===== config.mk =====
export PLATFORM = ihp-sg13g2
export DESIGN_NAME = mcp3_arb_rr_hold
export DESIGN_NICKNAME = d
export VERILOG_FILES = /design/src/rtl/mcp3_arb_rr_hold.sv
export SDC_FILE = /design/constraint.sdc
export NUM_CORES = 1
export LEC_CHECK = 0
export BUFFER_PORTS_ARGS = -buffer_cell sg13g2_buf_4
export CAP_MARGIN = 5
export CORE_AREA = 17 17 187 148
export CTS_BUF_LIST = sg13g2_buf_4 sg13g2_buf_8
export CTS_CLUSTER_DIAMETER = 40
export DETAILED_ROUTE_END_ITERATION = 6
export DIE_AREA = 0 0 204 165
export GPL_TIMING_DRIVEN = 0
export HOLD_SLACK_MARGIN = 0.06
export PLACE_DENSITY_LB_ADDON = 0.2
export SLEW_MARGIN = 20
export SYNTH_ARGS = -nofsm -noshare
export SYNTH_HDL_FRONTEND = slang
export SYNTH_SLANG_ARGS = --single-unit
export TNS_END_PERCENT = 10

===== constraint.sdc =====
create_clock -name clock -period 2.2 [get_ports clock]
set_input_delay 0.22 -clock clock [delete_from_list [all_inputs] [get_ports clock]]
set_output_delay 0.22 -clock clock [all_outputs]
set_load 0.1 [all_outputs]

===== src/rtl/mcp3_arb_rr_hold.sv =====
// Round-robin arbiter with a high-priority request class and an optional
// sticky grant bounded by MAX_HOLD consecutive takes. The encoded winner is registered.
module mcp3_arb_rr_hold #(
    parameter int NUM_REQ  = 16,
    parameter int ENC_W    = $clog2(NUM_REQ),
    parameter bit STICKY   = 1'b0,
    parameter int MAX_HOLD = 4
) (
    input  logic               clock,
    input  logic               reset,
    input  logic               req_taken,
    input  logic [NUM_REQ-1:0] req_bus,
    input  logic [NUM_REQ-1:0] req_hipri,
    output logic               winner_valid,
    output logic [ENC_W-1:0]   winner,
    output logic [NUM_REQ-1:0] req_clear,
    output logic [7:0]         hold_cnt
);

    localparam int              SUM_W    = ENC_W + 1;
    localparam logic [SUM_W-1:0] NUM_SUM = SUM_W'(NUM_REQ);
    localparam logic [7:0]      HOLD_LIM = 8'(MAX_HOLD - 1);

    logic [ENC_W-1:0]   winner_reg, winner_next;
    logic               valid_reg, valid_next;
    logic [7:0]         hold_reg, hold_next;

    logic [NUM_REQ-1:0] win_onehot;
    logic [NUM_REQ-1:0] cur;
    logic [NUM_REQ-1:0] eff_hi;
    logic [NUM_REQ-1:0] hi_cand;
    logic [NUM_REQ-1:0] lo_cand;
    logic [NUM_REQ-1:0] cand;
    logic [NUM_REQ-1:0] scan_hit;
    logic [ENC_W-1:0]   scan_idx [NUM_REQ];

    logic               new_valid;
    logic [ENC_W-1:0]   new_idx;
    logic               win_req;
    logic               other_hi;
    logic               retain;
    logic               pick_new;

    // Slot gi of the scan holds index (winner_reg + gi + 1) mod NUM_REQ; a single
    // conditional subtract suffices because the sum is always below 2*NUM_REQ.
    for (genvar gi = 0; gi < NUM_REQ; gi++) begin : g_scan
        logic [SUM_W-1:0] sum;
        assign win_onehot[gi] = (winner_reg == ENC_W'(gi));
        assign sum            = {1'b0, winner_reg} + SUM_W'(gi + 1);
        assign scan_idx[gi]   = (sum >= NUM_SUM) ? ENC_W'(sum - NUM_SUM) : ENC_W'(sum);
        assign scan_hit[gi]   = cand[scan_idx[gi]];
    end

    assign cur     = valid_reg ? win_onehot : '0;
    assign eff_hi  = req_hipri & req_bus;
    assign hi_cand = eff_hi & ~cur;
    assign lo_cand = req_bus & ~cur;
    assign cand    = (|hi_cand) ? hi_cand : lo_cand;

    assign new_valid = |cand;
    assign win_req   = |(req_bus & win_onehot);
    assign other_hi  = |(eff_hi & ~win_onehot);

    assign retain   = STICKY && req_taken && valid_reg && win_req &&
                      (hold_reg < HOLD_LIM) && !other_hi;
    assign pick_new = !valid_reg || !win_req || (req_taken && !retain);

    // Lowest scan offset wins: walk from the far end so nearer hits overwrite.
    always_comb begin
        new_idx = '0;
        for (int k = NUM_REQ - 1; k >= 0; k--) begin
            if (scan_hit[k]) begin
                new_idx = scan_idx[k];
            end
        end
    end

    always_comb begin
        winner_next = winner_reg;
        valid_next  = 1'b1;
        hold_next   = hold_reg;
        if (pick_new) begin
            valid_next = new_valid;
            hold_next  = 8'd0;
            if (new_valid) begin
                winner_next = new_idx;
            end
        end else if (retain) begin
            hold_next = (hold_reg == 8'hFF) ? hold_reg : hold_reg + 8'd1;
        end
    end

    always_ff @(posedge clock) begin
        if (reset) begin
            winner_reg <= '0;
            valid_reg  <= 1'b0;
            hold_reg   <= 8'd0;
        end else begin
            winner_reg <= winner_next;
            valid_reg  <= valid_next;
            hold_reg   <= hold_next;
        end
    end

    assign winner       = winner_reg;
    assign winner_valid = valid_reg;
    assign hold_cnt     = hold_reg;
    assign req_clear    = (req_taken && valid_reg && !reset) ? win_onehot : '0;

endmodule


===== ihp-sg13g2_excerpts/config.mk =====
# From ihp-sg13g2/config.mk (excerpt)
# The design's config.mk overrides what is set with ?=.
export DONT_USE_CELLS += \
sg13g2_lgcp_1 \
sg13g2_sighold \
sg13g2_slgcp_1 \
sg13g2_dfrbp_2
export IO_PLACER_V ?= Metal2
export IO_PLACER_H ?= Metal3
export MIN_ROUTING_LAYER    ?= Metal2
export MAX_ROUTING_LAYER    ?= Metal5

===== ihp-sg13g2_excerpts/tech.lef =====
# From ihp-sg13g2/lef/sg13g2_tech.lef (excerpt)
LAYER Metal1
  TYPE ROUTING ;
  DIRECTION HORIZONTAL ;
  PITCH 0.42 ;
  WIDTH 0.16 ;
END Metal1
LAYER Metal2
  TYPE ROUTING ;
  DIRECTION VERTICAL ;
  PITCH 0.48 ;
  WIDTH 0.20 ;
END Metal2
LAYER Metal3
  TYPE ROUTING ;
  DIRECTION HORIZONTAL ;
  PITCH 0.42 ;
  WIDTH 0.20 ;
END Metal3
LAYER Metal4
  TYPE ROUTING ;
  DIRECTION VERTICAL ;
  PITCH 0.48 ;
  WIDTH 0.20 ;
END Metal4
LAYER Metal5
  TYPE ROUTING ;
  DIRECTION HORIZONTAL ;
  PITCH 0.42 ;
  WIDTH 0.20 ;
END Metal5
# From ihp-sg13g2/lef/sg13g2_stdcell.lef (excerpt)
SITE CoreSite
  CLASS CORE ;
  SIZE 0.48 BY 3.78 ;
END CoreSite

===== ihp-sg13g2_excerpts/setRC.tcl =====
# From ihp-sg13g2/setRC.tcl (excerpt)
# Resistance in kohm and capacitance in pF, per um of wire. Final timing uses extracted values instead.
set_layer_rc -layer Metal2 -resistance 2.53519E-03 -capacitance 1.69121E-04
set_layer_rc -layer Metal3 -resistance 1.54329E-03 -capacitance 1.82832E-04
set_layer_rc -layer Metal4 -resistance 6.31424E-04 -capacitance 1.66454E-04
set_layer_rc -layer Metal5 -resistance 6.84051E-04 -capacitance 8.57431E-05
set_wire_rc -signal -resistance 2.07259E-03 -capacitance 1.73072E-04
set_wire_rc -clock -resistance 2.48603E-03 -capacitance 1.44812E-04

===== ihp-sg13g2_excerpts/cells.lib =====
/* An excerpt, not the whole library; the values are those that the flow read. Cells: for some kinds
   of gate, the type with the most instances after synthesis of the first run. It also covers part
   of the worst setup path after synthesis of the first run. Some of that path's arcs have their
   delay table, with only the index points near the path's slews and loads. Of an arc's conditions,
   only those that set its delay on the path are kept. Other cells, attributes and tables are
   omitted. */
/* ihp-sg13g2/lib/sg13g2_stdcell_typ_1p20V_25C.lib */
library (sg13g2_stdcell_typ_1p20V_25C) {
  delay_model : table_lookup;
  capacitive_load_unit (1,pf);
  leakage_power_unit : "1pW";
  time_unit : "1ns";
  voltage_unit : "1V";
  nom_temperature : 25;
  nom_voltage : 1.2;
  operating_conditions (sg13g2_stdcell_typ_1p20V_25C) {
    process : 1;
    temperature : 25;
    voltage : 1.2;
  }
  lu_table_template (TIMING_DELAY_7x7ds1) {
    variable_1 : input_net_transition;
    variable_2 : total_output_net_capacitance;
  }
  cell (sg13g2_a21oi_1) {
    area : 9.072;
    pin (Y) {
      direction : "output";
      function : "!((A1*A2)+B1)";
      max_capacitance : 0.3;
      timing () {
        related_pin : "B1";
        timing_sense : negative_unate;
        timing_type : combinational;
        when : "(A1 * !A2)";
        cell_fall (TIMING_DELAY_7x7ds1) {
          index_1 ("0.0186, 0.0966");
          index_2 ("0.001, 0.0234");
          values ( \
            "0.0222611, 0.0743531", \
            "0.0440485, 0.120523" \
          );
        }
      }
    }
    pin (A1) {
      direction : "input";
      capacitance : 0.00301392;
    }
    pin (A2) {
      direction : "input";
      capacitance : 0.00304949;
    }
    pin (B1) {
      direction : "input";
      capacitance : 0.00287829;
    }
  }
  cell (sg13g2_a22oi_1) {
    area : 10.8486;
    cell_leakage_power : 138.865;
    pin (Y) {
      direction : "output";
      function : "!((A1*A2)+(B1*B2))";
      max_capacitance : 0.3;
    }
    pin (A1) {
      direction : "input";
      capacitance : 0.00310361;
    }
    pin (A2) {
      direction : "input";
      capacitance : 0.00309569;
    }
    pin (B1) {
      direction : "input";
      capacitance : 0.00303787;
    }
    pin (B2) {
      direction : "input";
      capacitance : 0.00301539;
    }
  }
  cell (sg13g2_and4_1) {
    area : 14.5152;
    pin (X) {
      direction : "output";
      function : "(A*B*C*D)";
      max_capacitance : 0.3;
      timing () {
        related_pin : "D";
        timing_sense : positive_unate;
        timing_type : combinational;
        cell_rise (TIMING_DELAY_7x7ds1) {
          index_1 ("0.0186, 0.0966");
          index_2 ("0.001, 0.0234, 0.039");
          values ( \
            "0.139669, 0.222515, 0.268042", \
            "0.167619, 0.250848, 0.296248" \
          );
        }
      }
    }
    pin (A) {
      direction : "input";
      capacitance : 0.00236977;
    }
    pin (B) {
      direction : "input";
      capacitance : 0.00249579;
    }
    pin (C) {
      direction : "input";
      capacitance : 0.00249119;
    }
    pin (D) {
      direction : "input";
      capacitance : 0.00249915;
    }
  }
  cell (sg13g2_buf_1) {
    area : 7.2576;
    cell_leakage_power : 110.317;
    pin (X) {
      direction : "output";
      function : "A";
      max_capacitance : 0.3;
    }
    pin (A) {
      direction : "input";
      capacitance : 0.00226339;
    }
  }
  cell (sg13g2_buf_4) {
    area : 14.5152;
    pin (X) {
      direction : "output";
      function : "A";
      max_capacitance : 1.2;
      timing () {
        related_pin : "A";
        timing_sense : positive_unate;
        timing_type : combinational;
        cell_rise (TIMING_DELAY_7x7ds1) {
          index_1 ("0.0186, 0.0966");
          index_2 ("0.001, 0.0936");
          values ( \
            "0.0708627, 0.146472", \
            "0.112562, 0.189354" \
          );
        }
      }
    }
    pin (A) {
      direction : "input";
      capacitance : 0.00370215;
    }
  }
  cell (sg13g2_nand2_1) {
    area : 7.2576;
    cell_leakage_power : 81.2456;
    pin (Y) {
      direction : "output";
      function : "!(A*B)";
      max_capacitance : 0.3;
    }
    pin (A) {
      direction : "input";
      capacitance : 0.00288593;
    }
    pin (B) {
      direction : "input";
      capacitance : 0.00297812;
    }
  }
  cell (sg13g2_nor2_1) {
    area : 7.2576;
    cell_leakage_power : 82.9235;
    pin (Y) {
      direction : "output";
      function : "!(A+B)";
      max_capacitance : 0.3;
    }
    pin (A) {
      direction : "input";
      capacitance : 0.00304068;
    }
    pin (B) {
      direction : "input";
      capacitance : 0.00291906;
    }
  }
  cell (sg13g2_nor2_2) {
    area : 10.8864;
    pin (Y) {
      direction : "output";
      function : "!(A+B)";
      max_capacitance : 0.3;
      timing () {
        related_pin : "B";
        timing_sense : negative_unate;
        timing_type : combinational;
        cell_rise (TIMING_DELAY_7x7ds1) {
          index_1 ("0.0186, 0.0966, 0.174");
          index_2 ("0.001, 0.0234");
          values ( \
            "0.0310609, 0.0993172", \
            "0.0515849, 0.133242", \
            "0.062146, 0.161613" \
          );
        }
      }
    }
    pin (A) {
      direction : "input";
      capacitance : 0.00580332;
    }
    pin (B) {
      direction : "input";
      capacitance : 0.00560432;
    }
  }
  cell (sg13g2_o21ai_1) {
    area : 9.072;
    cell_leakage_power : 126.64;
    pin (Y) {
      direction : "output";
      function : "!((A1+A2)*B1)";
      max_capacitance : 0.3;
      timing () {
        related_pin : "A2";
        timing_sense : negative_unate;
        timing_type : combinational;
        cell_rise (TIMING_DELAY_7x7ds1) {
          index_1 ("0.0186, 0.0966");
          index_2 ("0.001, 0.0234, 0.039");
          values ( \
            "0.0584838, 0.216364, 0.323736", \
            "0.0878974, 0.251992, 0.359716" \
          );
        }
      }
    }
    pin (A1) {
      direction : "input";
      capacitance : 0.00337155;
    }
    pin (A2) {
      direction : "input";
      capacitance : 0.0033406;
    }
    pin (B1) {
      direction : "input";
      capacitance : 0.00320963;
    }
  }
}

## Word-level counts from Yosys, hierarchy flattened

Cells that the tools add are included.
Widths: inputs -> output; s select.

- Register bits: 5
- Input port bits: 35
- Output and inout port bits: 29
- Logic and storage cells: 166

- Add/subtract/negate cells: 32
- $lt $le $gt $ge: 32
- Equality and inequality tests: 15
- Mux-type cells: 68
- Bitwise gates (word level): 5
- Reduce and logical (&&, ||, !) cells: 12

Operator list:

| kind | number |
|---|---|
| $mux 4 | 32 |
| $ge 5x5->1 const B | 16 |
| $lt 4x5->1 const B | 16 |
| $and 16x16->16 | 4 |
| $bmux 1 s4 | 16 |
| $sub 4x1->4 const B | 16 |
| $mux 16 | 3 |
| $reduce_or 16->1 | 3 |
| $add 4x4->5 const B | 8 |
| $eq 4x4->1 const B | 8 |
| $add 4x3->5 const B | 4 |
| $mux 1 | 17 |
| $eq 4x3->1 const B | 4 |
| $not 16->16 | 1 |
| $add 4x2->5 const B | 2 |
| $eq 4x2->1 const B | 2 |
| $add 4x1->5 const B | 1 |
| $add 4x5->5 const B | 1 |
| $eq 4x1->1 const B | 1 |
| $logic_not 4->1 | 1 |
| $logic_not 1->1 | 3 |
| $logic_and 1x1->1 | 2 |
| $logic_or 1x1->1 | 2 |
| $reduce_and 2->1 | 1 |

## Logic depth before layout (Yosys ltp)

Gate-level depths: netlist of the first run.

- Word-level depth: 24
- Mapped depth: 20
- Mapped depth without buffers: 13

## Least setup slack after synthesis of the first run

Ideal clock, no wire load.

- Path kind: register -> register
- Start: register valid_reg, in the netlist winner_valid
- End: register winner_reg[2], in the netlist winner[2]
- Setup time: 138 ps
- Arrival: 2607 ps
- Required time: 2062 ps
- Setup slack: -545 ps
- Stages on the path, launching flop included: 20
- Buffers on the path: 6
- Clock period less this slack: 2745 ps
- Cells stage by stage: dfrbpq_1 -> buf_8 -> nand3_1 -> buf_1 -> o21ai_1 -> and4_1 -> and3_1 -> buf_8 -> buf_8 -> buf_4 -> a21oi_1 -> or3_1 -> buf_2 -> nor2_2 -> mux4_1 -> nand4_1 -> o21ai_1 -> a21o_1 -> a21oi_1 -> a221oi_1

- Word-level cells in the longest chain between the ends: 23
- Elaborated cells between the ends (all ways): 59
- Those cells by class: 50 x mux; 3 x bitwise; 6 x reduce/logical

RTL lines:

| element | line | text |
|---|---|---|
| from (decl) | 25 | `logic valid_reg, valid_next;` |
| from (signal assigned) | 100 | `valid_reg <= valid_next;` |
| $mux 16 | 54 | `assign cur = valid_reg ? win_onehot : '0;` |
| $not 16->16 | 56, 57 |  |
| $and 16x16->16 | 56 | `assign hi_cand = eff_hi & ~cur;` |
| $reduce_or 16->1 | 58 | `assign cand = (\|hi_cand) ? hi_cand : lo_cand;` |
| $mux 16 | 58 |  |
| $bmux 1 s4 | 51 | `assign scan_hit[gi] = cand[scan_idx[gi]];` |
| $mux 1 (implied by the code) | 51 |  |
| $mux 4 (16 in a row) | 72 | `if (scan_hit[k]) begin` |
| to (signal assigned) | 99 | `winner_reg <= winner_next;` |
| to (decl) | 24 | `logic [ENC_W-1:0] winner_reg, winner_next;` |

Parallel ways exist; a longest one is shown, timed or not. The select of a mux whose other input is x is not followed.
A chain may end at the register's enable or synchronous reset.

## Final worst setup path of the first run

- Start: register winner_reg[0], in the netlist winner[0]
- End: register winner_reg[2], in the netlist winner[2]

- Word-level cells in the longest chain between the ends: 24
- Elaborated cells between the ends (all ways): 141
- Those cells by class: 32 x add/sub; 16 x order compare; 15 x eq/ne; 66 x mux; 4 x bitwise; 8 x reduce/logical

RTL lines:

| element |
|---|
| parallel branches: the longest is 24 deep, another holds $add 4x5->5 |

Parallel ways; which one is timed is not known. The select of a mux whose other input is x is not followed.

## The excerpt's cells in the synthesized netlist of the first run

Instances and area:

| cell type | number | area of all instances (um^2) |
|---|---|---|
| nor2_1 | 78 | 566.1 |
| nand2_1 | 74 | 537.1 |
| o21ai_1 | 73 | 662.3 |
| a22oi_1 | 57 | 618.4 |
| buf_1 | 49 | 355.6 |
| a21oi_1 | 48 | 435.5 |
| buf_4 | 16 | 232.2 |
| and4_1 | 7 | 101.6 |
| nor2_2 | 3 | 32.7 |
| other types (28) | 349 | 4298.3 |
| all cells | 754 | 7839.7 |

## Cell delays on the worst setup path before layout of the first run

Ideal clock, no wire load.

- Path kind: register -> register
- Clock arrival at the launching flip-flop: 0.0000 ns

Arc by arc:

| cell type | arc | edges | input transition (ns) | load (pF) | arc delay (ns) |
|---|---|---|---|---|---|
| dfrbpq_1 | CLK -> Q | rise -> rise | 0.0000 | 0.1149 | 0.4663 |
| buf_8 | A -> X | rise -> rise | 0.4700 | 0.0285 | 0.1885 |
| nand3_1 | C -> Y | rise -> fall | 0.0469 | 0.0022 | 0.0740 |
| buf_1 | A -> X | fall -> fall | 0.1000 | 0.0157 | 0.1237 |
| o21ai_1 | A2 -> Y | fall -> rise | 0.0588 | 0.0026 | 0.0848 |
| and4_1 | D -> X | rise -> rise | 0.0680 | 0.0057 | 0.1747 |
| and3_1 | C -> X | rise -> rise | 0.0497 | 0.0087 | 0.1406 |
| buf_8 | A -> X | rise -> rise | 0.0549 | 0.0168 | 0.0797 |
| buf_8 | A -> X | rise -> rise | 0.0237 | 0.0298 | 0.0696 |
| buf_4 | A -> X | rise -> rise | 0.0285 | 0.0294 | 0.0994 |
| a21oi_1 | A2 -> Y | rise -> fall | 0.0464 | 0.0026 | 0.0609 |
| or3_1 | A -> X | fall -> fall | 0.0738 | 0.0026 | 0.1574 |
| buf_2 | A -> X | fall -> fall | 0.0333 | 0.0141 | 0.0855 |
| nor2_2 | B -> Y | fall -> rise | 0.0351 | 0.0117 | 0.0695 |
| mux4_1 | A2 -> X | rise -> rise | 0.0692 | 0.0031 | 0.1721 |
| nand4_1 | D -> Y | rise -> fall | 0.0379 | 0.0094 | 0.1560 |
| o21ai_1 | A1 -> Y | fall -> rise | 0.1457 | 0.0028 | 0.1209 |
| a21o_1 | A2 -> X | rise -> rise | 0.0784 | 0.0060 | 0.1260 |
| a21oi_1 | B1 -> Y | rise -> fall | 0.0421 | 0.0030 | 0.0340 |
| a221oi_1 | B2 -> Y | fall -> rise | 0.0526 | 0.0014 | 0.1236 |

- Arrival: 2.6071 ns
- Required time: 2.0617 ns
- Setup slack: -0.5454 ns

==> run summary, run 1 <==
status - complete, but fails checks
failing checks - setup timing
PortBufs - 53
setup violators final - 4
DIE AREA - 0.0337 mm2
Period minus WS final - 3.04 ns
Slew @ Worst Pin - 0.421 ns
CTS Sinks - 5
fmax - 0.329 GHz
Die W - 204 um
DP Worst Slack - -1.43 ns
antenna viol nets, final - 0
Tightest Hold Check Type - input port to register
DR vias/cell - 7.13
final core utilization - 0.514
leakage - 741 nW
RSZ-0062 raised after global routing - yes
GPL Wtd Cong - 0.566
CTS tree - built
Power Dens Cells - 507 mW/mm2
dominant synthesized flop cell - dfrbpq_1
share of cells above drive strength 1 - 0.193
Synth cell types - 37
Syn. warnings - 1
Max-Cap Viols - 0
CP Max Fanout - 8
Inst Count DP - 870
vias in the first global route - 6,843
Setup Crit Path Kind - register to register
fin nets - 1,046
Core Box Area - 0.0218 mm2
Pins Over Slew Limit - 0
die height - 165 um
grt ovf - 0
Synth Register Bits - 5
peak supply drop - 16.5 mV
max FFs per register - 4
final wirelength - 33,800 um
Root Buffer - buf_8
crit path DAT - 2.98 ns
final hold viol count - 0
Worst-path clk slew - 0.02 ns
initial antenna violation count - 0
cell taking the most area after synthesis - o21ai_1
global-route wire length before repair - 50,200 um
final worst path period share - 1.38
Critical Path Source Type - register
DR iter-0 viols - 721
Tot GR Track Use - 0.132
DR WL/cell - 33.5 um
hold buffer count at cts - 0
Slew headroom - 0.832
vias after detailed routing - 7,197
Initial Util - 0.360
Core Rows - 34
Clk Latency, worst-skew pair - 0.12 ns
Post-Synthesis Cells - 754
HPWL Detailed - 25,500 um
top cells by area, synth - o21ai_1 (8.4%), a22oi_1 (7.9%), nor2_1 (7.2%), nand2_1 (6.9%), mux2_1 (6.7%)
drt first pass iters - 5
number of buffers created by CTS - 3
Yosys top cell area share - 0.0845
clock buffer depth - 2
pins over their fanout limit - 0
io pins - 64
Seq/Total Area, Yosys - 0.0312
Non-Filler Instances - 1,010
Mapped Area - 0.00784 mm2
area grow syn2layout - 42.7%
pin count of the biggest net entering global routing - 9
Worst setup EP type - register
drc violations - 0
number of antenna diodes - 0
final worst setup slack - -0.840 ns
synth cell count leaders - nor2_1 (78), nand2_1 (74), o21ai_1 (73)
H-tree depth - 1
WP data required - 2.14 ns
synthesized area per cell - 10.4 um2
tap cells - 0
Final Skew - 0.000710 ns
most common cell in the netlist - nor2_1
[final timing paths]
kind / from / slack, ns / cells after the start / to
worst max-delay path: winner[0]$_SDFFE_PP0P_ / -0.84 / 21 / winner[2]$_SDFFE_PP0P_
worst min-delay path: reset / 0.26 / 2 / winner_valid$_SDFF_PP0_
worst max register to register: winner[0]$_SDFFE_PP0P_ / -0.84 / 21 / winner[2]$_SDFFE_PP0P_
worst min register to register: winner_valid$_SDFF_PP0_ / 0.58 / 4 / winner_valid$_SDFF_PP0_
[cell usage in the layout, fill, tap and decap left out, types with 33 or more instances in the layout]
cell	Yosys	final
buf_1	49	185
buf_4	16	78
nor2_1	78	75
o21ai_1	73	73
nand2_1	74	71
a22oi_1	57	57
and2_1	43	43
nand3_1	40	40
a21oi_1	48	39
buf_2	21	33
[final cells by class]
cell class / instances / area [um2]
clock buffer: 3 / 70.8
multi-input combinational: 632 / 6610
inverter: 21 / 114
sequential: 5 / 254
tie: 13 / 94.3
clock inverter: 1 / 5.44
timing repair buffer: 253 / 2940
fill: 1346 / 10600
buffer: 82 / 1100
[per-layer routing]
metal / routed length (um) / vias to the layer above / track usage
Metal4: 3410 / 60 / 0.00879
Metal2: 13200 / 3312 / 0.291
Metal3: 16500 / 597 / 0.231
Metal5: 806 / - / 0.00620
Metal1: - / 3228 / -
[per-stage QoR]
step / power, mW / hold slack [ns] / cell area, um2 / setup TNS [ns]
floorplan: 3.13 / 0.273 / 7940 / -1.09
global placement: 4.25 / 0.380 / 8710 / -3.36
detailed placement: 4.36 / 0.381 / 9090 / -6.00
CTS: 5.32 / 0.256 / 11000 / -2.55
global route: 6.02 / 0.257 / 11200 / -3.75
finish: 5.67 / 0.265 / 11200 / -3.18
[where the power goes]
part           total [mW]  internal (mW)  switching, mW
Sequential          0.200          0.173         0.0270
Combinational        5.34           2.29           3.05
Clock               0.134          0.101         0.0320
Total                5.67           2.56           3.11
[critical path: stages, from the launching register on]
cell	delay, ns
dfrbpq_2	0.21
buf_8	0.09
buf_16	0.07
nor2_2	0.10
and3_2	0.19
o21ai_1	0.08
buf_4	0.10
buf_16	0.08
buf_8	0.07
buf_8	0.09
nor4_2	0.18
buf_1	0.11
a221oi_1	0.07
buf_2	0.13
mux2_1	0.12
o21ai_1	0.29
o21ai_1	0.21
nand3_1	0.07
and4_1	0.17
a21o_1	0.13
a21oi_1	0.07
a221oi_1	0.23
[cell families after synthesis]
| group | after synthesis | synth area share |
|---|---|---|
| flops | 5 | 0.0312 |
| mux | 32 | 0.0817 |
| compound gates | 240 | 0.327 |
| other cells | 2 | 0.00185 |
| simple gates | 352 | 0.403 |
| buf+inv | 115 | 0.141 |
| xor+xnor | 8 | 0.0148 |
[repair_timing]
item,CTS,global route
setup endpoints to repair,8,5
gates resized for setup,128,18
cloned,0,0
setup buffers,133,31
pin swaps,69,58
Note: power is estimated with default switching activity, not from simulation.
==> run 2, diff against run 1 <==
Settings changed: CORE_AREA 17 17 187 148 to 17 17 174 138, DIE_AREA 0 0 204 165 to 0 0 191 155.
==> run summary, run 2 (synthesized netlist as in run 1, its figures left out) <==
status - complete, but fails checks
failing checks - setup timing
DR iter-0 viols - 861 (+19%)
Sequential Power Share - 0.035 (about the same)
antenna viol nets, final - 0 (unchanged)
WP data required - 2.14 ns (about the same)
crit path DAT - 2.99 ns (about the same)
CTS tree - built
Die W - 191 um (-6.4%)
sw frac - 0.556 (+0.00842)
grt ovf - 0 (unchanged)
final worst path period share - 1.39 (+0.00431)
vias after detailed routing - 7,438 (+3.3%)
Power Dens Cells - 516 mW/mm2 (+1.8%)
Period minus WS final - 3.05 ns (+0.00948 ns)
H-tree depth - 1 (unchanged)
setup violators final - 5 (+1)
most frequent cells in the layout - buf_1 (164), nor2_1 (77), buf_4 (76)
Root Buffer - buf_8
slowest CP cell - mux4_1
clock network fraction of design power - 0.023 (about the same)
global-route wire length before repair - 49,800 um (-0.70%)
HPWL Detailed - 26,100 um (+2.1%)
Comb power frac - 0.942 (about the same)
commonest non-fill, non-tap cell in the layout - buf_1
Worst-path clk slew - 0.02 ns (about the same)
Worst setup EP type - register
Final Skew - 0.000785 ns (+0.0000752 ns)
DR top layer - Metal5
PortBufs - 53 (unchanged)
Clk Latency, worst-skew pair - 0.12 ns (about the same)
Tightest Hold Check Type - input port to register
Core Rows - 31 (-8.8%)
fmax - 0.328 GHz (-0.31%)
Setup Crit Path Kind - register to register
tap cells - 0 (unchanged)
pin count of the biggest net entering global routing - 9 (unchanged)
GPL Wtd Cong - 0.602 (+6.4%)
DR vias/cell - 7.48 (+4.9%)
peak supply drop - 13.9 mV (-16%)
Cell Chain, Critical Path - buf_8, buf_8, nor2_2, and3_2, o21ai_1, buf_4, buf_8, buf_8, buf_8, nor4_2, a21oi_2, mux4_1, buf_2, inv_1, mux4_1, nand4_1, o21ai_1, a21o_1, a21oi_2, a221oi_1
number of antenna diodes - 0 (unchanged)
DR WL/cell - 35.2 um (+5.1%)
RSZ-0062 raised after global routing - yes
vias in the first global route - 6,876 (+0.48%)
drt first pass iters - 5 (unchanged)
final wirelength - 35,000 um (+3.5%)
total power - 5.64 mW (-0.55%)
internal power - 2.50 mW (-2.4%)
area grow syn2layout - 39.4%
clock buffer depth - 2 (unchanged)
drc violations - 0 (unchanged)
max FFs per register - 4 (unchanged)
die height - 155 um (-6.1%)
leakage - 540 nW (-27%)
final hold viol count - 0 (unchanged)
crit-path max cell delay - 0.22 ns (-0.07 ns)
number of buffers created by CTS - 3 (unchanged)
Slew headroom - 0.825 (-0.00686)
most prevalent standard cell on the critical path - buf_8
Max-Cap Viols - 0 (unchanged)
routed length on Metal3 - 15,800 um (-3.8%)
share of cells above drive strength 1 - 0.203 (+0.00995)
DIE AREA - 0.0296 mm2 (-12%)
fin nets - 1,031 (-1.4%)
CTS Sinks - 5 (unchanged)
io pins - 64 (unchanged)
Metal4 WL - 5370 um (+57%)
Core Box Area - 0.0183 mm2 (-16%)
Slew @ Worst Pin - 0.439 ns (+0.0172 ns)
Metal2 wire length - 12,400 um (-6.0%)
Initial Util - 0.428 (+0.0676)
Tot GR Track Use - 0.148 (+0.0154)
pins over their fanout limit - 0 (unchanged)
Critical Path Source Type - register
Switching Power - 3.14 mW (+0.98%)
initial antenna violation count - 0 (unchanged)
Pins Over Slew Limit - 0 (unchanged)
final core utilization - 0.596 (+0.0823)
CP Max Fanout - 8 (unchanged)
final worst setup slack - -0.849 ns (-0.00948 ns)
## run 2: cell type report
class,count,area [um2]
inverter,21,114
fill,1057,7410
timing repair buffer,233,2670
clock inverter,1,5.44
sequential,5,254
tie,13,94.3
clock buffer,3,70.8
multi-input combinational,632,6610
buffer,87,1110
## run 2: path summary, 6_finish.rpt
path                                         startpoint                       to  slack (ns)  cells after the start
worst min register to register  winner_valid$_SDFF_PP0_  winner_valid$_SDFF_PP0_        0.57                      4
worst max register to register   winner[0]$_SDFFE_PP0P_   winner[2]$_SDFFE_PP0P_       -0.85                     20
worst max-delay path             winner[0]$_SDFFE_PP0P_   winner[2]$_SDFFE_PP0P_       -0.85                     20
worst min-delay path                              reset  winner_valid$_SDFF_PP0_        0.25                      2
## run 2: power groups by stage
stage	clock network [mW]	logic (mW)	registers (mW)
finish	0.132	5.31	0.196
CTS	0.133	4.72	0.197
floorplan	0	2.86	0.273
global route	0.140	5.58	0.200
detailed placement	0	4.17	0.193
global placement	0	3.95	0.191
## run 2: critical path: cells and delay by family (launching register included)
| family | cells | cell delay, ns |
|---|---|---|
| DFF | 1 | 0.21 |
| AOI/OAI and AO/OA | 6 | 0.77 |
| buffers and inverters | 8 | 0.74 |
| muxes | 2 | 0.42 |
| and+or+nand+nor | 4 | 0.71 |
## run 2: per-stage QoR
step	hold WS (ns)	TNS (ns)	instance area (um2)	cells	setup slack, ns
3_5_place_dp	0.381	-6.22	9090	870	-1.54
5_1_grt	0.263	-3.95	10900	995	-0.988
2_1_floorplan	0.273	-1.09	7940	765	-0.303
6_report	0.252	-3.44	10900	995	-0.849
3_3_place_gp	0.377	-3.10	8710	818	-0.870
4_1_cts	0.257	-2.60	10400	963	-0.683
## run 2: what timing repair did
action	in CTS	in global routing
gates resized for setup	109	35
hold buffers	0	0
setup buffers	95	40
setup endpoints to repair	9	6
pin swaps	61	55
## run 2: per-layer routing
layer	up-vias	GRT usage
Metal5	-	0.0153
Metal4	139	0.0244
Metal3	874	0.252
Metal2	3223	0.306
Metal1	3202	-
==> run 3, diff against run 2 <==
Clock period 2.2 ns to 3.6 ns, I/O delays scaled along.
==> run summary, run 3 (synthesized netlist as in run 1, its figures left out) <==
status - complete, no violations
die height - 155 um (unchanged)
Pins Over Slew Limit - 0 (unchanged)
max FFs per register - 4 (unchanged)
DR WL/cell - 34.6 um (-1.7%)
Root Buffer - buf_8
Max-Cap Viols - 0 (unchanged)
final worst setup slack - 0.173 ns (+1.02 ns)
drt first pass iters - 5 (unchanged)
tap cells - 0 (unchanged)
DR vias/cell - 7.49 (+0.22%)
pins over their fanout limit - 0 (unchanged)
CTS tree - built
hold path startpoint - reset
CP Max Fanout - 8 (unchanged)
Seq. cell area - 245 um2 (-3.6%)
final wirelength - 30,800 um (-12%)
Worst Hold Path EP - winner_valid$_SDFF_PP0_
vias in the first global route - 6,432 (-6.5%)
RSZ-0062 raised after global routing - no
H-tree depth - 1 (unchanged)
DP Worst Slack - -0.120 ns (+1.42 ns)
R2R Setup Slk - 0.17 ns (+1.02 ns)
final hold viol count - 0 (unchanged)
Tot GR Track Use - 0.136 (-0.0123)
Slew headroom - 0.822 (-0.00333)
multi-input logic area - 0.00648 mm2 (-1.9%)
Worst-path clk slew - 0.02 ns (about the same)
final core utilization - 0.509 (-0.0870)
Final Skew - 0.00104 ns (+0.000253 ns)
vias after detailed routing - 6,675 (-10%)
Die W - 191 um (unchanged)
Core Rows - 31 (unchanged)
antenna viol nets, final - 0 (unchanged)
DR iter-0 viols - 770 (-11%)
initial antenna violation count - 0 (unchanged)
fmax - 0.292 GHz (-11%)
worst hold stages - 2 (unchanged)
Setup Crit Path Kind - register to register
start of the worst register-to-register path - winner[3]$_SDFFE_PP0P_
clock buffer depth - 2 (unchanged)
PortBufs - 53 (unchanged)
Fill cells - 1,183 (+12%)
commonest non-fill, non-tap cell in the layout - buf_1
CTS Sinks - 5 (unchanged)
crit path DAT - 3.36 ns (+0.37 ns)
hold buffer count at cts - 0 (unchanged)
Clk Latency, worst-skew pair - 0.12 ns (about the same)
DIE AREA - 0.0296 mm2 (unchanged)
fin nets - 927 (-10%)
share of cells above drive strength 1 - 0.157 (-0.0459)
Core Box Area - 0.0183 mm2 (unchanged)
peak supply drop - 9.98 mV (-28%)
HPWL Detailed - 25,700 um (-1.3%)
drc violations - 0 (unchanged)
Critical Path Source Type - register
Worst setup EP type - register
most frequent cells in the layout - buf_1 (90), nor2_1 (78), nand2_1 (74)
r2r worst-path depth - 20 (unchanged)
Worst R2R End - winner[2]$_SDFFE_PP0P_
Power Dens Cells - 317 mW/mm2 (-39%)
Slew @ Worst Pin - 0.447 ns (+0.00834 ns)
GPL Wtd Cong - 0.587 (-2.5%)
area grow syn2layout - 19.0%
io pins - 64 (unchanged)
global-route wire length before repair - 45,800 um (-8.0%)
number of buffers created by CTS - 3 (unchanged)
Tightest Hold Check Type - input port to register
pin count of the biggest net entering global routing - 9 (unchanged)
setup violators final - 0 (-5)
Initial Util - 0.428 (unchanged)
grt ovf - 0 (unchanged)
WP data required - 3.54 ns (+1.40 ns)
final worst path period share - 0.952 (-0.434)
Period minus WS final - 3.43 ns (+0.378 ns)
total power - 2.96 mW (-48%)
number of antenna diodes - 0 (unchanged)
leakage - 606 nW (+12%)
setup total negative slack - 0 ns (+3.44 ns)
-- run 3: changes by cell type in the layout (fill, tap and decap cells not counted), moves of 4 or more --
cell,change
buf_1,-74
buf_8,-28
a21oi_1,+10
a21oi_2,-10
buf_2,+9
buf_16,-6
buf_4,-5
dfrbpq_1,+5
dfrbpq_2,-5
nor4_1,+4
nor4_2,-4
-- run 3: final cells by class --
type	instances	share of cell area
flip-flops and latches	5	0.0262
plain buffers	94	0.106
tie cells	13	0.0101
clock inverters	1	0.000583
clock buffers	3	0.00758
repair buffers	122	0.142
inverters	21	0.0122
multi-input cells	632	0.695
-- run 3: stage by stage --
step | hold WS, ns | area [um2] | instances
2_1_floorplan | 0.413 | 7920 | 765
3_3_place_gp | 0.516 | 8690 | 818
3_5_place_dp | 0.516 | 9070 | 870
4_1_cts | 0.392 | 9200 | 879
5_1_grt | 0.403 | 9340 | 891
6_report | 0.400 | 9340 | 891
-- run 3: routing by layer --
metal,vias to the layer above,GRT usage,wire [um]
Metal3,592,0.247,15300
Metal1,2979,-,-
Metal4,84,0.00623,2890
Metal2,3020,0.278,11600
Metal5,-,0.0122,1050
-- run 3: what timing repair did --
| item | CTS | global route |
|---|---|---|
| setup buffers | 5 | 12 |
| pin swaps | 4 | 14 |
| gates resized for setup | 3 | 19 |
| setup endpoints to repair | 2 | 4 |
-- run 3: critical path, stage by stage, from the launching register on --
cell	delay, ns
dfrbpq_1	0.21
buf_8	0.09
buf_2	0.12
nor2b_1	0.12
buf_2	0.14
and3_1	0.18
o21ai_1	0.08
buf_4	0.09
buf_1	0.14
nor4_1	0.33
a21o_1	0.23
a22oi_1	0.10
buf_4	0.10
buf_1	0.15
a21oi_2	0.16
mux4_1	0.23
nand4_1	0.20
o21ai_1	0.15
a21o_1	0.14
a21oi_1	0.04
a221oi_1	0.24
-- run 3: how the worst max path moves through the flow --
stage | from | depth (start not counted) | to | slack, ns
global route | winner[2]$_SDFFE_PP0P_ | 23 | winner[2]$_SDFFE_PP0P_ | 0.003
floorplan | winner_valid$_SDFF_PP0_ | 19 | winner[2]$_SDFFE_PP0P_ | 0.85
CTS | winner[3]$_SDFFE_PP0P_ | 23 | winner[2]$_SDFFE_PP0P_ | 0.02
global placement | winner[1]$_SDFFE_PP0P_ | 19 | winner[2]$_SDFFE_PP0P_ | 0.50
finish | winner[3]$_SDFFE_PP0P_ | 20 | winner[2]$_SDFFE_PP0P_ | 0.17
detailed placement | winner[3]$_SDFFE_PP0P_ | 23 | winner[2]$_SDFFE_PP0P_ | -0.12
-- run 3: where the power goes --
group	switching, mW	internal (mW)	total (mW)
sequential	0.0118	0.102	0.114
combinational	1.73	1.03	2.76
clock	0.0184	0.0618	0.0807
total	1.76	1.20	2.96
